`config.mk`:
```
export PLATFORM = asap7
export DESIGN_NAME = dff_ram_dp
export DESIGN_NICKNAME = d
export VERILOG_FILES = /design/src/rtl/dff_ram_dp.sv
export SDC_FILE = /design/constraint.sdc
export NUM_CORES = 1
export LEC_CHECK = 0
export BUFFER_PORTS_ARGS = -buffer_cell BUFx4_ASAP7_75t_R
export CAP_MARGIN = 40
export CORE_MARGIN = 2
export CORE_UTILIZATION = 35
export CORNER = TC
export CTS_BUF_LIST = BUFx8_ASAP7_75t_R
export DETAILED_ROUTE_END_ITERATION = 10
export PLACE_DENSITY = 0.55
export SLEW_MARGIN = 20
export SYNTH_ARGS = -nofsm -noshare
export SYNTH_HDL_FRONTEND = slang
export SYNTH_SLANG_ARGS = --single-unit
```
`constraint.sdc`:
```
# times in ps, capacitances in fF
create_clock -name clk -period 294 [get_ports clk]
set_clock_uncertainty 5 [all_clocks]
set_input_delay 58.8 -clock clk [delete_from_list [all_inputs] [get_ports clk]]
set_output_delay 58.8 -clock clk [all_outputs]
set_load 5 [all_outputs]
```
`src/rtl/dff_ram_dp.sv`:
```
// dff_ram_dp: flop-based simple-dual-port RAM with byte enables, 1/2-cycle read latency and array clear.
module dff_ram_dp #(
  parameter int DATA_W   = 72,
  parameter int ADDR_W   = 2,
  parameter int READ_LAT = 1,
  parameter int WR_FIRST = 1
) (
  input  logic                clk,
  input  logic                rst_n,
  input  logic                clr,
  input  logic                wr_en,
  input  logic [ADDR_W-1:0]   wr_addr,
  input  logic [DATA_W-1:0]   wr_data,
  input  logic [DATA_W/8-1:0] wr_be,
  input  logic                rd_en,
  input  logic [ADDR_W-1:0]   rd_addr,
  output logic [DATA_W-1:0]   rd_data,
  output logic                rd_valid
);
  localparam int DEPTH = 2 ** ADDR_W;
  localparam int NB    = DATA_W / 8;
  logic [DATA_W-1:0] mem_q [DEPTH];
  logic [DATA_W-1:0] mem_d [DEPTH];
  logic [DATA_W-1:0] rd_word, s1_data_q, s1_data_d, rd_data_q, rd_data_d;
  logic              s1_valid_q, s1_valid_d, rd_valid_q, rd_valid_d;
  always_comb begin
    mem_d = mem_q;
    if (clr)
      for (int a = 0; a < DEPTH; a++) mem_d[a] = '0;
    else if (wr_en)
      for (int b = 0; b < NB; b++)
        if (wr_be[b]) mem_d[wr_addr][8*b +: 8] = wr_data[8*b +: 8];
    // mem_d already holds the byte-merged word, so it doubles as the write-first bypass
    rd_word    = (WR_FIRST != 0 && !clr) ? mem_d[rd_addr] : mem_q[rd_addr];
    s1_valid_d = rd_en;
    s1_data_d  = rd_en ? rd_word : s1_data_q;
    rd_valid_d = (READ_LAT == 2) ? s1_valid_q : rd_en;
    rd_data_d  = rd_valid_d ? ((READ_LAT == 2) ? s1_data_q : rd_word) : rd_data_q;
  end
  always_ff @(posedge clk or negedge rst_n) begin
    if (!rst_n) begin
      for (int a = 0; a < DEPTH; a++) mem_q[a] <= '0;
      s1_valid_q <= 1'b0;
      s1_data_q  <= '0;
      rd_valid_q <= 1'b0;
      rd_data_q  <= '0;
    end else begin
      mem_q      <= mem_d;
      s1_valid_q <= s1_valid_d;
      s1_data_q  <= s1_data_d;
      rd_valid_q <= rd_valid_d;
      rd_data_q  <= rd_data_d;
    end
  end
  assign rd_data  = rd_data_q;
  assign rd_valid = rd_valid_q;
endmodule

```
Word level (Yosys, flattened, before mapping) --
Cells that the tools add are included.
Word-level totals: register bits after elaboration 361, word-level logic and storage cells 73
Operators by class: $lt $le $gt $ge 3, muxes and demuxes 61, bitwise logic cells 2, reductions and logical operators 1
Operators with widths (number):
- 288-bit two-way mux | 27
- 288-bit bitwise mux | 9
- 72-bit demux with 2-bit select | 9
- 72-bit two-way mux | 6
- 72-bit binary-select mux with 2-bit select | 2
- 64-bit two-way mux | 1
- 56-bit two-way mux | 1
- 48-bit two-way mux | 1
- 40-bit two-way mux | 1
- 32-bit two-way mux | 1
- 24-bit two-way mux | 1
- 16-bit two-way mux | 1
- 8-bit two-way mux | 1
- 3-bit greater-or-equal comparator, second input constant | 2
- 2-bit inverter with 3-bit output | 2
- 3-bit by 1-bit less-than comparator with 1-bit output, second input constant | 1
- 1-bit logical AND | 1

Depth between registers and ports, before layout --
Gate-level depths: netlist of the first run.
depth in word-level cells 45, depth in mapped cells 8, gate-level depth less buffers 5

Worst setup path after synthesis of the first run --
No wires, ideal clock.
path type input to register, from input clr, to register rd_data_q[68] (netlist: rd_data[68]), library setup time 18.8 ps, arrival time 261.5 ps, required time 270.2 ps, path slack 8.7 ps, cell stages on the path 8, path buffers 5, cell sequence BUFx4f INVx2 BUFx3 BUFx2 BUFx2 BUFx2 AND4x1 OA21x2
On the way: cells in the longest elaborated chain, start to end 5
RTL lines:
- start, declared | RTL line 10 | input logic clr,
- 288-bit two-way mux | RTL line 28 | if (clr)
- 72-bit binary-select mux with 2-bit select | RTL line 34 | rd_word = (WR_FIRST != 0 && !clr) ? mem_d[rd_addr] : mem_q[rd_addr];
- 72-bit two-way mux (not written as such) (2 in series) | RTL line 34
- 72-bit two-way mux (*) | RTL line 34
- end signal, assigned | RTL line 52 | rd_data_q <= rd_data_d;
- end, declared | RTL line 24 | logic [DATA_W-1:0] rd_word, s1_data_q, s1_data_d, rd_data_q, rd_data_d;
Every way passes the cells marked *; elsewhere a longest branch is shown, timed or not. The select of a mux whose other input is x is not followed. A chain may end at the register's enable or synchronous reset.

Final worst setup path of the first run --
from register rd_data_q[70] (netlist: rd_data[70]), to output rd_data[70]
RTL lines:
- end, declared | RTL line 17 | output logic [DATA_W-1:0] rd_data,
No word-level cell between the ends.

==> metrics.txt, run 1 <==
fraction of layout cells with a size suffix above 1 46.1%; cell type with the highest aggregate area in the netlist DFFASRHQNx1; unrepaired setup endpoints after global routing no; setup ws final 20.4 ps; Ys Warns 1; # port buffers 162; post-synth top area share 40.9%; non-filler cells, final 3363; Die W 34.9 um; 1st-pass router iterations 6; Synth Area per Inst 0.136 um^2; WL/cell 3.07 um; Pint 2.12 mW; largest net degree at the start of global routing 62; Layout area overhead 17.7%; Hold Startpoint wr_data[48]; Final Max Slew Viols 0; Worst Tran Pin Value 146 ps; FF-to-FF path depth 5; ys flop type DFFASRHQNx1; Reg clk slew, reported paths 15 ps; Startpoint Class flip-flop; Crit. End Element output port; Synth area leaders DFFASRHQNx1 41%, OA211x2 21%, OA21x2 7.4%; worst reg2reg endpoint rd_data[71]$_DFFE_PN0P_; r2r startpoint mem_q[71]$_DFF_PN0_; Clock Sinks 361; GPL Wtd Cong 0.570; #FFs+latches synth 361; Slew headroom 54.4%; Clk pwr share 40.1%; M3 WL 4.94 mm; power share of the combinational group 27.1%; PwrDens 8110 nW/um^2; routed wire length 10.3 mm; crit share post-route 93.1%; H-tree depth 2; Root Driver BUFx8; top cell family by delay on the critical path buffers and inverters; antenna diode count 0; number of global-route vias before repair 24700; via count 28700; DRC 0; WL M4 1.15 mm; min Tclk post-route 274 ps; post-CTS setup buffer count 0; final hold violations 0; Final Cell Area 394 um^2; buffer levels on the longest clock path 3; CTS buffer count 49; slowest CP cell DFFASRHQNx1; latest clock arrival within the worst-skew pair 89 ps; part of the power in registers 32.8%; Post-layout nets 3138; Avg Vias per Cell 8.53; Worst path max stage delay 56 ps; fmax 3.65 GHz; Async SR Flop Fraction 100%; Initial Util 35.6%; Final ANT Viol Nets 0; FF-to-FF setup slack 72 ps; number of DRC markers in iteration 0 841; final setup fails 0; Total GRT Usage 9.71%; first-pass GRT wire length 15.0 mm; WP buf/inv 2; Max Fanout on Critical Path 2; CP required 230 ps; Min-Delay Endpoint mem_q[264]$_DFF_PN0_; cell count after placement 3215; hold crit path type in -> reg; M2 Wirelength 3.96 mm; total of max-cap violations 0; leakage power 311 nW; switch share 33.8%; Netlist Area Pre-Place 335 um^2; GR Overflow Total 0; Arrival @ worst endpoint 210 ps; register area share after synthesis 40.9%; VDD IR max 3.00 mV; hpwl dp 6.74 mm; count of cell types in the netlist 36; WHS Path Cells 2; most frequent cell after synthesis OA211x2; crit-path cells INVx1 -> BUFx4; Ports 163; top routing layer used M6; chip height 34.9 um; Placed Area 377 um^2; Synth Instances 2465; critical path type reg -> out; commonest cells in the synthesized netlist 595 x OA211x2, 361 x DFFASRHQNx1, 324 x INVx1, 244 x OA21x2, 186 x OR4x1; Switching Power 1.08 mW; Setup WS pre-CTS -34.2 ps; TritonCTS clock tree built; core area 941 um^2; site row count 113; status complete, no violations; Die Area 1220 um^2
## worst max path at each step
stage,depth (start not counted),from,to,slack [ps]
floorplan,8,clr,rd_data[68]$_DFFE_PN0P_,9
global placement,7,wr_addr[0],rd_data[3]$_DFFE_PN0P_,-30
detailed placement,7,wr_addr[0],rd_data[5]$_DFFE_PN0P_,-34
CTS,2,rd_data[24]$_DFFE_PN0P_,rd_data[24],14
global route,2,rd_data[70]$_DFFE_PN0P_,rd_data[70],10
finish,2,rd_data[70]$_DFFE_PN0P_,rd_data[70],20
## routing by layer
layer  vias to the layer above  global-route usage (%)
M6                           0                       0
M5                           2                    1.88
M2                       16300                    23.9
M3                        2248                    19.2
M1                        9882                       -
M7                           -                       0
M4                         248                    2.32
## flip-flops by register name (all words and copies together) (netlist names)
register	cells
rd_data	72
rd_valid	1
mem_q	288
## what timing repair did
action                                 4_1_cts  5_1_grt
gates resized for setup                      0        0
endpoints found under the hold margin      130        0
hold buffers                                65        0
## metrics by stage
stage	setup TNS (ps)	total power, mW	utilization, %	hold slack [ps]
final	0	3.19	41.9	9.96
after global routing	0	3.31	41.9	0.432
after CTS	0	3.21	41.9	0.221
after detailed placement	-1902	1.91	40.1	56.1
after global placement	-1804	1.91	40.1	56.6
after floorplan	0	1.65	-	32.6
## cell type report
type	instances	area (um^2)
fillers	4706	547
multi-input cells	1531	162
flip-flops and latches	361	137
repair buffers	412	43.9
tie cells	361	15.8
inverters	332	14.7
clock buffers	62	10.8
well taps	283	8.25
clock inverters	21	0.977
## logic make-up (layout without fill, tap and decap cells)
logic type / after synthesis / after routing / synth area share (%)
other: 1 / 361 / 0.0131
buffers and inverters: 572 / 827 / 10.5
AND/OR/NAND/NOR: 624 / 624 / 18.1
AO/OA/AOI/OAI: 907 / 907 / 30.5
flip-flops: 361 / 361 / 40.9
## power by group through the flow
stage               logic [mW]  clock network [mW]  registers (mW)
floorplan                0.580                   0            1.06
global placement         0.844                   0            1.07
detailed placement       0.846                   0            1.07
CTS                      0.866                1.30            1.05
global route             0.904                1.35            1.05
finish                   0.866                1.28            1.05
## cell usage in the layout (no fill, tap or decap), types with 6 or more instances in the layout
master	instances
AO21x1	26
INVx2	6
AND3x2	9
AND2x2	50
BUFx6f	94
TIEHIx1	361
BUFx8	63
AND4x1	21
AND4x2	10
OR2x2	9
AND3x1	13
NAND2x2	10
BUFx3	86
NAND2x1	166
OR4x1	186
DFFASRHQNx1	361
INVx1	342
OA21x2	244
OR5x1	57
OAI21x1	15
BUFx2	65
AOI21x1	21
BUFx4	160
OR3x1	87
OA211x2	595
Power figures use the tool's default switching activity.
==> inputs of run 2 (changes only) <==
- CELL_PAD_IN_SITES_DETAIL_PLACEMENT: default -> 2
- CELL_PAD_IN_SITES_GLOBAL_PLACEMENT: default -> 2
- CTS_CLUSTER_SIZE: default -> 30
- PLACE_DENSITY: 0.55 -> 0.73
==> run 2 against run 1 <==
  * Sequential share of layout area decreased by 0.11 points
  * Largest power group unchanged
  * Critical path depth is the same
  * Critical endpoint is now rd_data[24]
  * Clock power about the same
  * Setup slack lost 0.26 ps
  * Cell area rose by 0.32%
==> metrics.txt, run 2 (synthesized netlist as in run 1, its figures left out) <==
Seq. cell area 137 um^2 (unchanged); fill cell count 5854 (was 4706); Worst Tran Pin Value 233 ps (was 146 ps); final setup fails 0 (unchanged); Max Fanout on Critical Path 2 (unchanged); FF-to-FF path depth 5 (unchanged); GPL Wtd Cong 0.560 (was 0.570); Slew headroom 27.1% (was 54.4%); fraction of layout cells with a size suffix above 1 46.4% (was 46.1%); worst reg2reg endpoint rd_data[71]$_DFFE_PN0P_ (unchanged); Die W 34.9 um (unchanged); Final ANT Viol Nets 0 (unchanged); CTS buffer count 49 (unchanged); FF-to-FF setup slack 68 ps (was 72 ps); fmax 3.65 GHz (about the same); Total GRT Usage 10.6% (was 9.71%); Final Max Slew Viols 0 (unchanged); Layout area overhead 18.1% (was 17.7%); number of global-route vias before repair 26900 (was 24700); final core utilization 42.0% (was 41.9%); Hold Startpoint wr_data[68] (was wr_data[48]); # resized after CTS 0 (unchanged); first-pass GRT wire length 16.4 mm (was 15.0 mm); min Tclk post-route 274 ps (about the same); most frequent cells in the layout 595 x OA211x2, 361 x DFFASRHQNx1, 361 x TIEHIx1 (unchanged); routed wire length 11.2 mm (was 10.3 mm); area of the multi-input gates 162 um^2 (unchanged); WL/cell 3.31 um (was 3.07 um); max reg flops 288 (unchanged); post-CTS setup buffer count 0 (unchanged); site row count 113 (unchanged); Reg clk slew, reported paths 15 ps (about the same); status complete, no violations (unchanged); Largest Register mem_q (unchanged); crit share post-route 93.2% (was 93.1%); Avg Vias per Cell 8.60 (was 8.53); Initial Util 35.6% (unchanged); Root Driver BUFx8 (unchanged); WHS Path Cells 2 (unchanged); total of max-cap violations 0 (unchanged); core area 941 um^2 (unchanged); PwrDens 8040 nW/um^2 (was 8110 nW/um^2); antenna diode count 0 (unchanged); most common cell after layout, fill and taps aside OA211x2 (unchanged); final hold violations 0 (unchanged); H-tree depth 2 (unchanged); Ports 163 (unchanged); r2r startpoint mem_q[71]$_DFF_PN0_ (unchanged); buffer levels on the longest clock path 3 (unchanged); largest net degree at the start of global routing 77 (was 62); DRC 0 (unchanged); Post-layout nets 3156 (was 3138); Startpoint Class flip-flop (unchanged); latest clock arrival within the worst-skew pair 92 ps (was 89 ps); unrepaired setup endpoints after global routing no (unchanged); Die Area 1220 um^2 (unchanged); Final Cell Area 395 um^2 (was 394 um^2); leakage power 313 nW (was 311 nW); TritonCTS clock tree built (unchanged); Placed Area 379 um^2 (was 377 um^2); hpwl dp 7.55 mm (was 6.74 mm); GR Overflow Total 0 (unchanged); Arrival @ worst endpoint 210 ps (about the same); CP required 230 ps (about the same); chip height 34.9 um (unchanged); critical path type reg -> out (unchanged); hold crit path type in -> reg (unchanged); via count 29100 (was 28700); Clock Sinks 361 (unchanged); Crit. End Element output port (unchanged); 1st-pass router iterations 6 (unchanged); Min-Delay Endpoint mem_q[284]$_DFF_PN0_ (was mem_q[264]$_DFF_PN0_); number of DRC markers in iteration 0 741 (was 841); VDD IR max 2.70 mV (was 3.00 mV); # port buffers 162 (unchanged)
==> run 2: changes by cell type in the layout (fill, tap and decap cells not counted) <==
| cell | before | now |
|---|---|---|
| BUFx8 | 63 | 59 |
| BUFx10 | 5 | 4 |
| BUFx24 | 1 | 3 |
| INVx2 | 6 | 7 |
| BUFx2 | 65 | 69 |
| BUFx6f | 94 | 89 |
| INVx4 | 0 | 1 |
| BUFx3 | 86 | 104 |
==> run 2: per-layer routing <==
metal / global-route usage (%) / routed length (um) / part of all wire [%]
M7: 0 / 0 / 0
M6: 0 / 0 / 0
M5: 1.56 / 226 / 2.0
M4: 2.55 / 994 / 8.9
M3: 22.6 / 5670 / 51
M2: 24.4 / 4290 / 38
==> run 2: area by class of cell <==
class                           instances  share of cell area (%)
Clock inverter                         23                   0.284
Tie cell                              361                    4.00
Multi-Input combinational cell       1531                    41.1
Timing Repair Buffer                  430                    11.6
Tap cell                              283                    2.09
Inverter                              332                    3.73
Clock buffer                           58                    2.57
Sequential cell                       361                    34.6
==> run 2: critical path, cell delays in order (launching register included) <==
cell and delay [ps]:
DFFASRHQNx1 57, INVx1 23, BUFx4 37
==> run 2: worst max-delay path by stage <==
stage | endpoint | slack [ps] | depth (start not counted) | startpoint
floorplan | rd_data[68]$_DFFE_PN0P_ | 9 | 8 | clr
global placement | rd_data[20]$_DFFE_PN0P_ | -36 | 7 | wr_addr[0]
detailed placement | rd_data[19]$_DFFE_PN0P_ | -37 | 7 | wr_addr[0]
CTS | rd_data[24] | 11 | 2 | rd_data[24]$_DFFE_PN0P_
global route | rd_data[24] | 8 | 2 | rd_data[24]$_DFFE_PN0P_
finish | rd_data[24] | 20 | 2 | rd_data[24]$_DFFE_PN0P_
==> run 2: repair_timing <==
action / 4_1_cts / 5_1_grt
setup endpoints to repair: 0 / 0
endpoints found under the hold margin: 116 / 2
hold buffers: 67 / 2
==> run 2: power by group <==
group          internal (mW)  leakage (nW)  total [mW]  switching, mW
combinational          0.382           244       0.880          0.498
sequential              1.02          54.6        1.05         0.0325
clock                  0.680          14.6        1.25          0.567
==> run 2: per-stage QoR <==
stage          worst slack [ps]  total power, mW  hold WS (ps)  instances  TNS (ps)
6_report                   20.1             3.18          11.3       3379         0
5_1_grt                    7.68             3.29          1.85       3379         0
4_1_cts                    10.8             3.19        0.0730       3377         0
3_5_place_dp              -36.9             1.93          59.8       3229     -2182
3_3_place_gp              -35.7             1.92          62.4       3229     -2099
2_1_floorplan              8.70             1.65          32.6       2825         0
==> inputs of run 3 (changes only) <==
- CORE_MARGIN: 2 -> default
==> run 3 against run 2 <==
  * Via count about the same
  * Register-to-register slack improved by 6 ps
  * Combinational power about the same
  * Total power increased by 2.0%
  * Cell area about the same
  * Fmax decreased by 0.15%
  * Clock power increased by 5%
  * Hold slack got worse by 5.9 ps
  * Critical path type unchanged
  * Critical endpoint unchanged
  * Highest routed layer is now M6
==> metrics.txt, run 3 (synthesized netlist as in run 1, its figures left out) <==
status complete, no violations (unchanged); unrepaired setup endpoints after global routing no (unchanged); routed wire length 11.0 mm (was 11.2 mm); Final ANT Viol Nets 0 (unchanged); GRT M4 Usage 1.83% (was 2.55%); WP buf/inv 2 (unchanged); DRC 0 (unchanged); Slew headroom 42.1% (was 27.1%); Switching Power 1.10 mW (about the same); hpwl dp 7.31 mm (was 7.55 mm); first-pass GRT wire length 16.2 mm (was 16.4 mm); Final Cell Area 395 um^2 (about the same); min Tclk post-route 274 ps (about the same); final hold slack 5.40 ps (was 11.3 ps); 1st-pass router iterations 4 (was 6); CP endpoint rd_data[24] (unchanged); fmax 3.65 GHz (about the same); Pint 2.14 mW (was 2.08 mW); GPL Wtd Cong 0.561 (was 0.560); number of global-route vias before repair 27200 (was 26900); max reg flops 288 (unchanged); final core utilization 41.6% (was 42.0%); CTS buffer count 50 (was 49); core area 951 um^2 (was 941 um^2); latest clock arrival within the worst-skew pair 92 ps (about the same); GR Overflow Total 0 (unchanged); Final Max Slew Viols 0 (unchanged); crit share post-route 93.3% (was 93.2%); Avg Vias per Cell 8.62 (was 8.60); Largest Register mem_q (unchanged); GRT M3 Usage 26.0% (was 22.6%); Clock Sinks 361 (unchanged); Die W 32.9 um (was 34.9 um); largest net degree at the start of global routing 90 (was 77); Worst Tran Pin Value 185 ps (was 233 ps); Crit. End Element output port (unchanged); total of max-cap violations 0 (unchanged); H-tree depth 2 (unchanged); Root Driver BUFx8 (unchanged); via count 29100 (about the same); buffer levels on the longest clock path 3 (unchanged); r2r startpoint mem_q[71]$_DFF_PN0_ (unchanged); # resized after CTS 0 (unchanged); Ports 163 (unchanged); number of DRC markers in iteration 0 691 (was 741); FF-to-FF path depth 5 (unchanged); chip height 32.9 um (was 34.9 um); most common cell after layout, fill and taps aside OA211x2 (unchanged); Arrival @ worst endpoint 210 ps (about the same); most frequent cells in the layout 595 x OA211x2, 361 x DFFASRHQNx1, 361 x TIEHIx1 (unchanged); critical path type reg -> out (unchanged); final setup fails 0 (unchanged); WL/cell 3.27 um (was 3.31 um); gr busiest metal M2 (unchanged); CP required 230 ps (about the same); Max Fanout on Critical Path 2 (unchanged); antenna diode count 0 (unchanged); Clk pwr share 40.6% (was 39.3%); PwrDens 8190 nW/um^2 (was 8040 nW/um^2); worst reg2reg endpoint rd_data[71]$_DFFE_PN0P_ (unchanged); power share of the combinational group 27.1% (was 27.7%); part of the power in registers 32.4% (was 33.0%); final hold violations 0 (unchanged); Worst path depth 2 (unchanged); GR Util M2 28.2% (was 24.4%); site row count 114 (was 113); TritonCTS clock tree built (unchanged); Post-layout nets 3146 (was 3156); switch share 33.9% (was 34.6%); Die Area 1080 um^2 (was 1220 um^2); Crit. Startpoint rd_data[24]$_DFFE_PN0P_ (unchanged); non-filler cells, final 3375 (was 3379); Reg clk slew, reported paths 15 ps (about the same); Initial Util 35.2% (was 35.6%); Layout area overhead 18.2% (was 18.1%); crit-path cells INVx1 -> BUFx4 (unchanged); hold crit path type in -> async (was in -> reg); top cell family by delay on the critical path buffers and inverters (unchanged); # port buffers 162 (unchanged); leakage power 314 nW (was 313 nW); Total GRT Usage 12.0% (was 10.6%); VDD IR max 3.29 mV (was 2.70 mV); cell count after placement 3226 (was 3229); Startpoint Class flip-flop (unchanged); Placed Area 378 um^2 (was 379 um^2); FF-to-FF setup slack 74 ps (was 68 ps); fraction of layout cells with a size suffix above 1 46.4% (about the same); Worst path max stage delay 56 ps (was 57 ps); slowest CP cell DFFASRHQNx1 (unchanged)
run 3: cell count changes in the layout (fill, tap and decap cells not counted), moves of 2 or more:
| cell | delta |
|---|---|
| BUFx2 | -5 |
| INVx3 | -2 |
| BUFx3 | -15 |
| BUFx6f | +11 |
| BUFx8 | +6 |
| INVx1 | -4 |
| INVx2 | +5 |
run 3: cell type report:
class / instances / area, um^2
Inverter: 332 / 14.7
Timing Repair Buffer: 419 / 45.0
Tap cell: 286 / 8.34
Fill cell: 5824 / 555
Clock inverter: 21 / 1.01
Multi-Input combinational cell: 1531 / 162
Tie cell: 361 / 15.8
Clock buffer: 64 / 11.2
Sequential cell: 361 / 137
run 3: timing repair:
| action | 4_1_cts | 5_1_grt |
|---|---|---|
| hold buffers | 62 | 2 |
| setup buffers | 0 | 0 |
| endpoints found under the hold margin | 100 | 2 |
run 3: worst min path at each step:
| stage | start | endpoint | slack (ps) | cells past startpoint |
|---|---|---|---|---|
| after detailed placement | rst_n | mem_q[37]$_DFF_PN0_ | 61 | 1 |
| after global routing | wr_data[53] | mem_q[269]$_DFF_PN0_ | 0.04 | 2 |
| after CTS | wr_data[53] | mem_q[269]$_DFF_PN0_ | 0.3 | 2 |
| final | rst_n | rd_data[37]$_DFFE_PN0P_ | 5 | 3 |
| after floorplan | rst_n | mem_q[0]$_DFF_PN0_ | 33 | 0 |
| after global placement | rst_n | mem_q[37]$_DFF_PN0_ | 61 | 1 |
run 3: stage by stage:
stage / setup TNS (ps) / power (mW) / worst slack (ps)
global placement: -2041 / 1.92 / -35.6
CTS: 0 / 3.25 / 12.0
floorplan: 0 / 1.65 / 8.70
global route: 0 / 3.35 / 8.75
detailed placement: -2154 / 1.93 / -37.2
finish: 0 / 3.24 / 19.7
run 3: power by group through the flow:
stage	combinational [mW]	sequential, mW	clock, mW
floorplan	0.580	1.06	0
global placement	0.849	1.07	0
detailed placement	0.856	1.07	0
CTS	0.875	1.05	1.33
global route	0.915	1.05	1.38
finish	0.877	1.05	1.31
run 3: tightest hold or removal path, delay by kind of cell:
kind                   cells  cell delay, ps
buffers and inverters      3              71
run 3: routing by layer:
metal  share of wire (%)  wire, um
M4                   8.2       901
M3                    51      5620
M7                     0         0
M5                   2.1       229
M6                0.0091         1
M2                    39      4270
